==> src/rtl/id_ex_stage_pkg.sv <==
// Shared widths, control bundle and bubble constants for the ID/EX stage.
package id_ex_stage_pkg;

  localparam int unsigned DATA_W  = 16;
  localparam int unsigned REG_W   = 4;
  localparam int unsigned ALUOP_W = 4;
  localparam int unsigned CNT_W   = 16;

  // Decoded control bits carried down the pipe.
  typedef struct packed {
    logic               RegWrite;
    logic               MemRead;
    logic               MemWrite;
    logic               MemtoReg;
    logic               ALUSrc;
    logic [ALUOP_W-1:0] ALUOp;
  } ctrl_t;

  // Control word of an inserted bubble: no write-back, no memory access.
  localparam ctrl_t CTRL_NOP = '{
    RegWrite: 1'b0,
    MemRead:  1'b0,
    MemWrite: 1'b0,
    MemtoReg: 1'b0,
    ALUSrc:   1'b0,
    ALUOp:    '0
  };

  // Full contents of the ID/EX pipeline register.
  typedef struct packed {
    logic [REG_W-1:0]  rs;
    logic [REG_W-1:0]  rt;
    logic [REG_W-1:0]  rd;
    ctrl_t             ctrl;
    logic [DATA_W-1:0] rd1;
    logic [DATA_W-1:0] rd2;
    logic [DATA_W-1:0] imm;
    logic [DATA_W-1:0] pc2;
  } id_ex_t;

  // Bubble: specifiers point at R0 so no forwarding path ever matches it.
  localparam id_ex_t ID_EX_BUBBLE = '{
    rs:   '0,
    rt:   '0,
    rd:   '0,
    ctrl: CTRL_NOP,
    rd1:  '0,
    rd2:  '0,
    imm:  '0,
    pc2:  '0
  };

  // Source of the next ID/EX contents, in decreasing priority below reset.
  typedef enum logic [1:0] {
    UPD_HOLD,
    UPD_FLUSH,
    UPD_HAZARD,
    UPD_LOAD
  } upd_e;

  // Saturating increment for the bubble counter.
  function automatic logic [CNT_W-1:0] sat_inc(input logic [CNT_W-1:0] v);
    return (v == '1) ? v : v + CNT_W'(1);
  endfunction

endpackage

==> src/rtl/id_ex_stage_load_use_detect.sv <==
// Combinational load-use hazard detector: a load in EX whose destination
// is read as an ALU operand by the instruction in ID.
module load_use_detect
  import id_ex_stage_pkg::*;
(
  input  logic             ex_mem_read,
  input  logic [REG_W-1:0] ex_rd,
  input  logic [REG_W-1:0] id_rs,
  input  logic [REG_W-1:0] id_rt,
  input  logic             id_uses_rs,
  input  logic             id_uses_rt,
  input  logic             id_is_store,
  output logic             hz
);

  logic rs_dep;
  logic rt_dep;

  // Store data (Rt) is forwarded MEM-to-MEM, so only the base counts for stores.
  always_comb begin
    rs_dep = id_uses_rs && (ex_rd == id_rs);
    rt_dep = id_uses_rt && !id_is_store && (ex_rd == id_rt);
    hz     = ex_mem_read && (ex_rd != '0) && (rs_dep || rt_dep);
  end

endmodule

==> src/rtl/id_ex_stage.sv <==
// ID/EX pipeline register with load-use stall, bubble insertion,
// freeze/flush handling and a saturating bubble counter.
module id_ex_stage
  import id_ex_stage_pkg::*;
(
  input  logic               clk,
  input  logic               rst,
  input  logic               freeze,
  input  logic               flush,
  input  logic [REG_W-1:0]   IF_ID_Rs,
  input  logic [REG_W-1:0]   IF_ID_Rt,
  input  logic [REG_W-1:0]   IF_ID_Rd,
  input  logic               IF_ID_uses_rs,
  input  logic               IF_ID_uses_rt,
  input  logic               IF_ID_is_store,
  input  logic               IF_ID_RegWrite,
  input  logic               IF_ID_MemRead,
  input  logic               IF_ID_MemWrite,
  input  logic               IF_ID_MemtoReg,
  input  logic               IF_ID_ALUSrc,
  input  logic [ALUOP_W-1:0] IF_ID_ALUOp,
  input  logic [DATA_W-1:0]  IF_ID_rd1,
  input  logic [DATA_W-1:0]  IF_ID_rd2,
  input  logic [DATA_W-1:0]  IF_ID_imm,
  input  logic [DATA_W-1:0]  IF_ID_pc2,
  output logic [REG_W-1:0]   ID_EX_Rs,
  output logic [REG_W-1:0]   ID_EX_Rt,
  output logic [REG_W-1:0]   ID_EX_Rd,
  output logic               ID_EX_RegWrite,
  output logic               ID_EX_MemRead,
  output logic               ID_EX_MemWrite,
  output logic               ID_EX_MemtoReg,
  output logic               ID_EX_ALUSrc,
  output logic [ALUOP_W-1:0] ID_EX_ALUOp,
  output logic [DATA_W-1:0]  ID_EX_rd1,
  output logic [DATA_W-1:0]  ID_EX_rd2,
  output logic [DATA_W-1:0]  ID_EX_imm,
  output logic [DATA_W-1:0]  ID_EX_pc2,
  output logic               stall,
  output logic [CNT_W-1:0]   bubble_cnt
);

  id_ex_t           id_in;
  id_ex_t           id_ex_d, id_ex_q;
  logic [CNT_W-1:0] bubble_cnt_d, bubble_cnt_q;
  upd_e             upd;
  logic             hz;

  load_use_detect u_load_use_detect (
    .ex_mem_read (id_ex_q.ctrl.MemRead),
    .ex_rd       (id_ex_q.rd),
    .id_rs       (IF_ID_Rs),
    .id_rt       (IF_ID_Rt),
    .id_uses_rs  (IF_ID_uses_rs),
    .id_uses_rt  (IF_ID_uses_rt),
    .id_is_store (IF_ID_is_store),
    .hz          (hz)
  );

  // Gather the decoded ID instruction into one register word.
  always_comb begin
    id_in               = ID_EX_BUBBLE;
    id_in.rs            = IF_ID_Rs;
    id_in.rt            = IF_ID_Rt;
    id_in.rd            = IF_ID_Rd;
    id_in.ctrl.RegWrite = IF_ID_RegWrite;
    id_in.ctrl.MemRead  = IF_ID_MemRead;
    id_in.ctrl.MemWrite = IF_ID_MemWrite;
    id_in.ctrl.MemtoReg = IF_ID_MemtoReg;
    id_in.ctrl.ALUSrc   = IF_ID_ALUSrc;
    id_in.ctrl.ALUOp    = IF_ID_ALUOp;
    id_in.rd1           = IF_ID_rd1;
    id_in.rd2           = IF_ID_rd2;
    id_in.imm           = IF_ID_imm;
    id_in.pc2           = IF_ID_pc2;
  end

  // Pick the update source: freeze beats flush beats a load-use bubble.
  always_comb begin
    upd = UPD_LOAD;
    if (freeze)     upd = UPD_HOLD;
    else if (flush) upd = UPD_FLUSH;
    else if (hz)    upd = UPD_HAZARD;
  end

  // Next register contents; only load-use bubbles advance the counter.
  always_comb begin
    id_ex_d      = id_ex_q;
    bubble_cnt_d = bubble_cnt_q;
    unique case (upd)
      UPD_HOLD:   id_ex_d = id_ex_q;
      UPD_FLUSH:  id_ex_d = ID_EX_BUBBLE;
      UPD_HAZARD: begin
        id_ex_d      = ID_EX_BUBBLE;
        bubble_cnt_d = sat_inc(bubble_cnt_q);
      end
      UPD_LOAD:   id_ex_d = id_in;
      default:    id_ex_d = id_ex_q;
    endcase
  end

  // Pipeline register and counter; reset overrides freeze and flush.
  always_ff @(posedge clk) begin
    if (rst) begin
      id_ex_q      <= ID_EX_BUBBLE;
      bubble_cnt_q <= '0;
    end else begin
      id_ex_q      <= id_ex_d;
      bubble_cnt_q <= bubble_cnt_d;
    end
  end

  // Stall PC and IF/ID only when the bubble will actually be inserted.
  always_comb begin
    stall = hz && !flush && !freeze;
  end

  // Drive EX-facing outputs from the register.
  always_comb begin
    ID_EX_Rs       = id_ex_q.rs;
    ID_EX_Rt       = id_ex_q.rt;
    ID_EX_Rd       = id_ex_q.rd;
    ID_EX_RegWrite = id_ex_q.ctrl.RegWrite;
    ID_EX_MemRead  = id_ex_q.ctrl.MemRead;
    ID_EX_MemWrite = id_ex_q.ctrl.MemWrite;
    ID_EX_MemtoReg = id_ex_q.ctrl.MemtoReg;
    ID_EX_ALUSrc   = id_ex_q.ctrl.ALUSrc;
    ID_EX_ALUOp    = id_ex_q.ctrl.ALUOp;
    ID_EX_rd1      = id_ex_q.rd1;
    ID_EX_rd2      = id_ex_q.rd2;
    ID_EX_imm      = id_ex_q.imm;
    ID_EX_pc2      = id_ex_q.pc2;
    bubble_cnt     = bubble_cnt_q;
  end

endmodule

==> config.mk <==
export PLATFORM = ihp-sg13g2
export DESIGN_NAME = id_ex_stage
export DESIGN_NICKNAME = d
export VERILOG_FILES = /design/src/rtl/id_ex_stage_pkg.sv /design/src/rtl/id_ex_stage_load_use_detect.sv /design/src/rtl/id_ex_stage.sv
export SDC_FILE = /design/constraint.sdc
export NUM_CORES = 1
export LEC_CHECK = 0
export ABC_CLOCK_PERIOD_IN_PS = 3400
export BUFFER_PORTS_ARGS = -buffer_cell sg13g2_buf_2
export CAP_MARGIN = 5
export CORE_UTILIZATION = 40
export CTS_CLUSTER_DIAMETER = 40
export DETAILED_ROUTE_END_ITERATION = 16
export GPL_TIMING_DRIVEN = 0
export PLACE_DENSITY = 0.71
export SETUP_SLACK_MARGIN = 0.1
export SLEW_MARGIN = 40
export SYNTH_ARGS = -nofsm -noshare
export SYNTH_HDL_FRONTEND = slang
export SYNTH_SLANG_ARGS = --single-unit
==> constraint.sdc <==
create_clock -name clk -period 3.4 [get_ports clk]
set_input_delay 0.51 -clock clk [delete_from_list [all_inputs] [get_ports clk]]
set_output_delay 0.51 -clock clk [all_outputs]
set_load 0.01 [all_outputs]
==> results of run 1 <==
-- stage by stage --
step	cells	util, %	total power, mW	hold WS [ns]
final	769	58.6	2.91	0.320
after CTS	769	58.6	2.93	0.320
after global placement	707	53.3	1.84	0.310
after floorplan	516	-	1.76	0.315
after global routing	769	58.6	3.00	0.342
after detailed placement	741	54.5	1.86	0.312
-- power by group --
| group | switching, mW | internal, mW | total [mW] |
|---|---|---|---|
| Clock | 0.354 | 0.714 | 1.07 |
| Combinational | 0.0967 | 0.0797 | 0.177 |
| Sequential | 0.0130 | 1.65 | 1.67 |
| Total | 0.463 | 2.45 | 2.91 |
-- worst min-delay path by stage --
stage          slack [ns]  depth (start not counted)           from       endpoint
2_1_floorplan        0.32                          2  bubble_cnt[8]  bubble_cnt[8]
3_3_place_gp         0.31                          2  ID_EX_rd2[11]  ID_EX_rd2[11]
3_5_place_dp         0.31                          2  bubble_cnt[4]  bubble_cnt[4]
4_1_cts              0.32                          2  bubble_cnt[4]  bubble_cnt[4]
5_1_grt              0.34                          2  ID_EX_rd2[11]  ID_EX_rd2[11]
6_report             0.32                          2  bubble_cnt[4]  bubble_cnt[4]
-- registers in the layout, indices dropped and copies added, names as in the netlist --
register and count:
ID_EX_imm 16, ID_EX_pc2 16, ID_EX_rd1 16, ID_EX_rd2 16
bubble_cnt 16, ID_EX_ALUOp 4, ID_EX_Rd 4, ID_EX_Rs 4
ID_EX_Rt 4, ID_EX_ALUSrc 1, ID_EX_MemRead 1, ID_EX_MemWrite 1
ID_EX_MemtoReg 1, ID_EX_RegWrite 1
-- worst max-delay path, stage by stage --
cell,delay [ns]
buf_2,0.07
xor2_1,0.11
nor4_2,0.17
a22oi_1,0.12
buf_4,0.10
buf_1,0.16
buf_8,0.12
buf_1,0.16
nor2_1,0.12
buf_2,0.12
-- synth_stat cells --
cell and instances:
a21oi_1 2, a221oi_1 3, a22oi_1 86, and2_1 1
and3_1 1, and4_1 3, buf_1 25, buf_2 4
buf_4 1, buf_8 7, dfrbpq_1 101, inv_1 8
mux2_1 13, nand2_1 7, nand2b_1 3, nand3_1 3
nand3b_1 1, nand4_1 4, nor2_1 101, nor2b_1 11
nor3_1 7, nor4_1 7, nor4_2 5, or2_1 1
or4_1 2, tiehi 1, xor2_1 8
-- layer usage --
layer	share of wire [%]	wire length (um)	track usage (%)
Metal2	55	10700	21.6
Metal3	43	8390	12.7
Metal4	1.8	356	0
Metal5	0	0	0
-- logic make-up (layout without fill, tap and decap cells) --
| family | count (synthesis) | count (layout) |
|---|---|---|
| DFF | 101 | 101 |
| buffers and inverters | 45 | 298 |
| xor gates and xnor gates | 8 | 8 |
| and+or+nand+nor | 157 | 157 |
| AOI/OAI and AO/OA | 91 | 91 |
| other | 1 | 101 |
| muxes | 13 | 13 |
-- placed cells by master, fill, tap and decap left out, types with 4 or more instances in the layout --
cell      count
buf_2       195
buf_1        59
nand4_1       4
tiehi       101
a22oi_1      86
buf_8         8
nor4_1        7
xor2_1        8
buf_16       16
nor4_2        5
nor3_1        7
mux2_1       13
inv_1        19
nor2b_1      11
dfrbpq_1    101
nor2_1      101
nand2_1       7
-- layout make-up --
class	instances	area [sq um]	area share (%)
Sequential cell	101	4950	42.6
Tie cell	101	733	6.32
Timing Repair Buffer	225	1980	17.1
Buffer	37	397	3.42
Inverter	8	43.5	0.375
Clock buffer	17	749	6.46
Multi-Input combinational cell	269	2700	23.2
Clock inverter	11	59.9	0.516
==> metrics.txt, run 1 <==
outcome=finished, violations left; failing checks=fanout limit; post-synthesis compound-gate area fraction=12.3%; DP Area=10800 sq um; Critical path origin=IF_ID_Rt[2]; Initial DRC Count=241; Filler cells=1051; hpwl dp=15900 um; max-capacitance violation count=0; Tot GR Track Use=8.33%; Syn Inst Count=416; mux share of post-synthesis cell area=2.92%; FF+latch count, synth=101; worst-case clock buffer depth=2; synthesized area=8090 sq um; Rows=37; worst setup path endpoint=stall; # Post-CTS Setup Buffers=0; die width=177 um; r2r setup slk=1.57 ns; via count=3991; Worst Setup End Kind=output pin; RSZ-0062 raised after global routing=false; Avg Cell Area, Syn=19.5 sq um; Leakage=588 nW; Port Buf Inserts=191; Worst Reg-to-Reg Cells=10; global-route wire length before repair=29700 um; num tapcells=0; pwr dens=251 nW/um^2; Area Overhead vs Synth=43.4%; Reg2Reg Capture Point=ID_EX_imm[10]; critical path peak fanout=8; antenna violations before repair=0; Root Buffer Master=buf_8; design area=11600 sq um; final hold vios=0; worst setup margin=1.13 ns; hold buffer count at cts=0; die area=31400 sq um; Initial Util=40.9%; Seq/Total Area, Yosys=61.2%; slew margin rel.=86.2%; Die Span Y=177 um; Avg WL per Cell=25.3 um; number of global-route vias before repair=4278; Nets=852; Yosys cell types=27; Final period util=66.7%; CP Launch Type=primary input; worst slew pin tran=0.345 ns; vias per cell=5.19; clock sink count=101; final number of setup-violating endpoints=0; drt drc=0; peak supply drop=0.00220 V; WP data arrival=1.76 ns; post-synth top area share=61.2%; Layout Skew=0.00299 ns; Reg-to-Reg Start=ID_EX_Rd[0]; Ant. Diodes=0; max-fanout violation count=1; I/O pins=194; largest family of logic cells by synthesized area=simple AND/OR/NAND/NOR gates; proportion of layout cells with a drive suffix above 1=29.3%; Routed Antenna Nets=0; Slew Limit Fails=0; critical path type=primary input to output pin; RePlAce Congestion=0.564; cell taking the most area after synthesis=dfrbpq_1; top cells by area, synth=dfrbpq_1 61%, a22oi_1 12%, nor2_1 9.1%, mux2_1 2.9%, buf_1 2.2%; routed wire length=19500 um; cts repair resizes=0; clock slew at reported path FFs=0.03 ns; Overflow after GRT=0; total iterations of the first detailed-routing run=4; core area=19800 sq um; Synth Warn #=1; XOR/XNOR Fraction of Synth Area=1.44%; fmax=0.441 GHz; TritonCTS clock tree=built; largest net degree at the start of global routing=17; CP Data Required Time=2.89 ns; Place WS=1.13 ns; htree depth=4; worst skew pair latency=0.29 ns; TNS Setup=0 ns; crit path time final=2.27 ns; CTS buffer count=17; Simple-Gate Fraction of Synth Area=16.6%; Hold Path Class=flop to flop
No activity file was read; power rests on OpenSTA's default activity.
==> run 2, diff against run 1 <==
ABC_CLOCK_PERIOD_IN_PS = 1930   (was 3400)
PLACE_DENSITY = 0.74   (was 0.71)
clock period = 1.93 ns   (was 3.4 ns; I/O delays follow)
==> run 2 against run 1 <==
Net effect: the flow still finishes with violations (fanout limit); largest cell class unchanged; routed wire length rose by 0.79%; critical path type is now flop to output pin; combinational power up 79%; via count up 2.2%; cell count rose by 0.52%; global-route usage hardly changed.
==> metrics.txt, run 2 (synthesized netlist as in run 1, its figures left out) <==
outcome=finished, violations left (unchanged); failing checks=fanout limit (unchanged); antenna violations before repair=0 (unchanged); most frequent cells in the layout=195 x buf_2, 101 x tiehi, 100 x nor2_1 (was 195 x buf_2, 101 x dfrbpq_1, 101 x tiehi, 101 x nor2_1, 86 x a22oi_1); NetSw=810 uW (was 463 uW); Area Overhead vs Synth=45.3% (was 43.4%); via count=4078 (was 3991); worst setup path endpoint=stall (unchanged); CP delay by family, top=buffers and inverters (unchanged); internal power=4.31 mW (was 2.45 mW); WP data arrival=1.43 ns (was 1.76 ns); Sw Ratio=15.8% (was 15.9%); Nets=856 (was 852); final hold vios=0 (unchanged); overall power=5.12 mW (was 2.91 mW); final number of setup-violating endpoints=0 (unchanged); clock slew at reported path FFs=0.03 ns (about the same); most common cell after layout, fill and taps aside=buf_2 (unchanged); Die Span Y=177 um (unchanged); RSZ-0062 raised after global routing=true (was false); proportion of layout cells with a drive suffix above 1=30.4% (was 29.3%); vias per cell=5.28 (was 5.19); number of global-route vias before repair=4204 (was 4278); Leakage=582 nW (was 588 nW); crit path time final=1.72 ns; TritonCTS clock tree=built (unchanged); htree depth=4 (unchanged); Port Buf Inserts=191 (unchanged); clock sink count=101 (unchanged); worst-case clock buffer depth=2 (unchanged); CTS buffer count=17 (unchanged); Buffers & Inverters on Critical Path=5 (was 6); CP most frequent cell=buf_16; Rows=37 (unchanged); pwr dens=436 nW/um^2 (was 251 nW/um^2); Initial DRC Count=198 (was 241); Reg2Reg Capture Point=ID_EX_rd2[3] (was ID_EX_imm[10]); Critical path origin=ID_EX_Rd[2] (was IF_ID_Rt[2]); worst slew pin tran=0.249 ns (was 0.345 ns); largest stage delay on the critical path=0.21 ns (was 0.17 ns); Worst Setup End Kind=output pin (unchanged); Layout Skew=0.00439 ns (was 0.00299 ns); worst skew pair latency=0.29 ns (about the same); global-route wire length before repair=29300 um (was 29700 um); Slew Limit Fails=0 (unchanged); CP Data Required Time=1.64 ns (was 2.89 ns); CP Depth=9 (was 10); hold_sp=IF_ID_rd2[6] (was bubble_cnt[4]); hpwl dp=16000 um (was 15900 um); core area=19800 sq um (unchanged); crit path cell chain=xor2_1 -> nor4_2 -> a22oi_1 -> buf_4 -> buf_16 -> buf_8 -> buf_16 -> nor2_2 -> buf_2 (was buf_2 -> xor2_1 -> nor4_2 -> a22oi_1 -> buf_4 -> buf_1 -> buf_8 -> buf_1 -> nor2_1 -> buf_2); Hold WS=0.188 ns (was 0.320 ns); Root Buffer Master=buf_8 (unchanged); Placed Cells=741 (unchanged); total iterations of the first detailed-routing run=4 (unchanged); die width=177 um (unchanged); design area=11800 sq um (was 11600 sq um); CP Launch Type=flop (was primary input); logic gate share of total power=6.2% (was 6.1%); Worst Reg-to-Reg Cells=10 (unchanged); critical path peak fanout=8 (unchanged); slew margin rel.=90.1% (was 86.2%); fmax=0.583 GHz; num tapcells=0 (unchanged); die area=31400 sq um (unchanged); largest net degree at the start of global routing=17 (unchanged); clock share of power=36.5% (was 36.7%); DP Area=10800 sq um (unchanged); routed wire length=19600 um (was 19500 um); r2r setup slk=0.33 ns (was 1.57 ns); Final period util=88.9%; Slowest cell on crit path=dfrbpq_2 (was nor4_2); critical path type=flop to output pin (was primary input to output pin); Ant. Diodes=0 (unchanged); max-capacitance violation count=0 (unchanged); Routed Antenna Nets=0 (unchanged); Tot GR Track Use=8.28% (was 8.33%); TNS Setup=0 ns (unchanged); Seq pwr share=57.3% (was 57.2%); max-fanout violation count=1 (unchanged); Initial Util=40.9% (unchanged); Overflow after GRT=0 (unchanged); RePlAce Congestion=0.571 (was 0.564); drt drc=0 (unchanged); peak supply drop=0.00664 V (was 0.00220 V); Filler cells=1043 (was 1051); hold buffer count at cts=0 (unchanged); I/O pins=194 (unchanged); final cell count without fillers=773 (was 769); Reg-to-Reg Start=ID_EX_Rd[0] (unchanged); Hold Path Class=primary input to flop (was flop to flop); Avg WL per Cell=25.4 um (was 25.3 um)
-- run 2: changes by cell type in the layout (fill, tap and decap cells not counted) --
| cell | delta |
|---|---|
| buf_16 | +2 |
| buf_4 | +1 |
| buf_8 | +1 |
| dfrbpq_1 | -3 |
| dfrbpq_2 | +3 |
| nor2_1 | -1 |
| nor2_2 | +1 |
| nor3_1 | -2 |
| nor3_2 | +2 |
-- run 2: cell type report --
| cell class | instances | area (sq um) | area share [%] |
|---|---|---|---|
| clock inverter | 11 | 59.9 | 0.509 |
| timing repair buffer | 229 | 2110 | 17.9 |
| buffer | 37 | 397 | 3.38 |
| multi-input combinational | 269 | 2710 | 23.1 |
| inverter | 8 | 43.5 | 0.370 |
| tie | 101 | 733 | 6.23 |
| sequential | 101 | 4950 | 42.1 |
| clock buffer | 17 | 749 | 6.37 |
-- run 2: power groups by stage --
stage | clock network [mW] | registers, mW | logic (mW)
5_1_grt | 2.00 | 2.94 | 0.352
3_5_place_dp | 0 | 2.96 | 0.310
4_1_cts | 1.92 | 2.93 | 0.312
2_1_floorplan | 0 | 2.97 | 0.134
6_report | 1.87 | 2.93 | 0.317
3_3_place_gp | 0 | 2.96 | 0.287
-- run 2: metal layers --
metal	GRT usage, %	wire [um]	up-vias
Metal4	0	535	0
Metal1	-	-	2173
Metal5	0	0	-
Metal3	12.3	8130	73
Metal2	21.9	11000	1832
-- run 2: per-stage QoR --
stage	utilization [%]	setup slack, ns
2_1_floorplan	-	0.689
3_3_place_gp	53.3	0.472
3_5_place_dp	54.5	0.0329
4_1_cts	58.8	0.111
5_1_grt	59.4	0.0924
6_report	59.4	0.214
-- run 2: repair_timing --
action | 4_1_cts | 5_1_grt
gates cloned | 0 | 0
setup endpoints to repair | 29 | 2
setup buffers | 0 | 4
pin swaps | 3 | 4
gates resized for setup | 10 | 6
-- run 2: how the worst min path moves through the flow --
stage                    end  cells past startpoint  slack, ns
3_3_place_gp   ID_EX_rd2[11]                      2       0.31
4_1_cts        ID_EX_pc2[13]                      3       0.16
3_5_place_dp   ID_EX_rd2[11]                      2       0.31
2_1_floorplan  bubble_cnt[8]                      2       0.32
5_1_grt        ID_EX_rd2[11]                      3       0.16
6_report        ID_EX_rd2[6]                      3       0.19
-- run 2: worst register-to-register path, delay by kind of cell, from the launching register on --
kind,cells,stage delay [ns]
compound gates,2,0.25
buf+inv,5,0.62
flops,1,0.24
simple gates,3,0.35
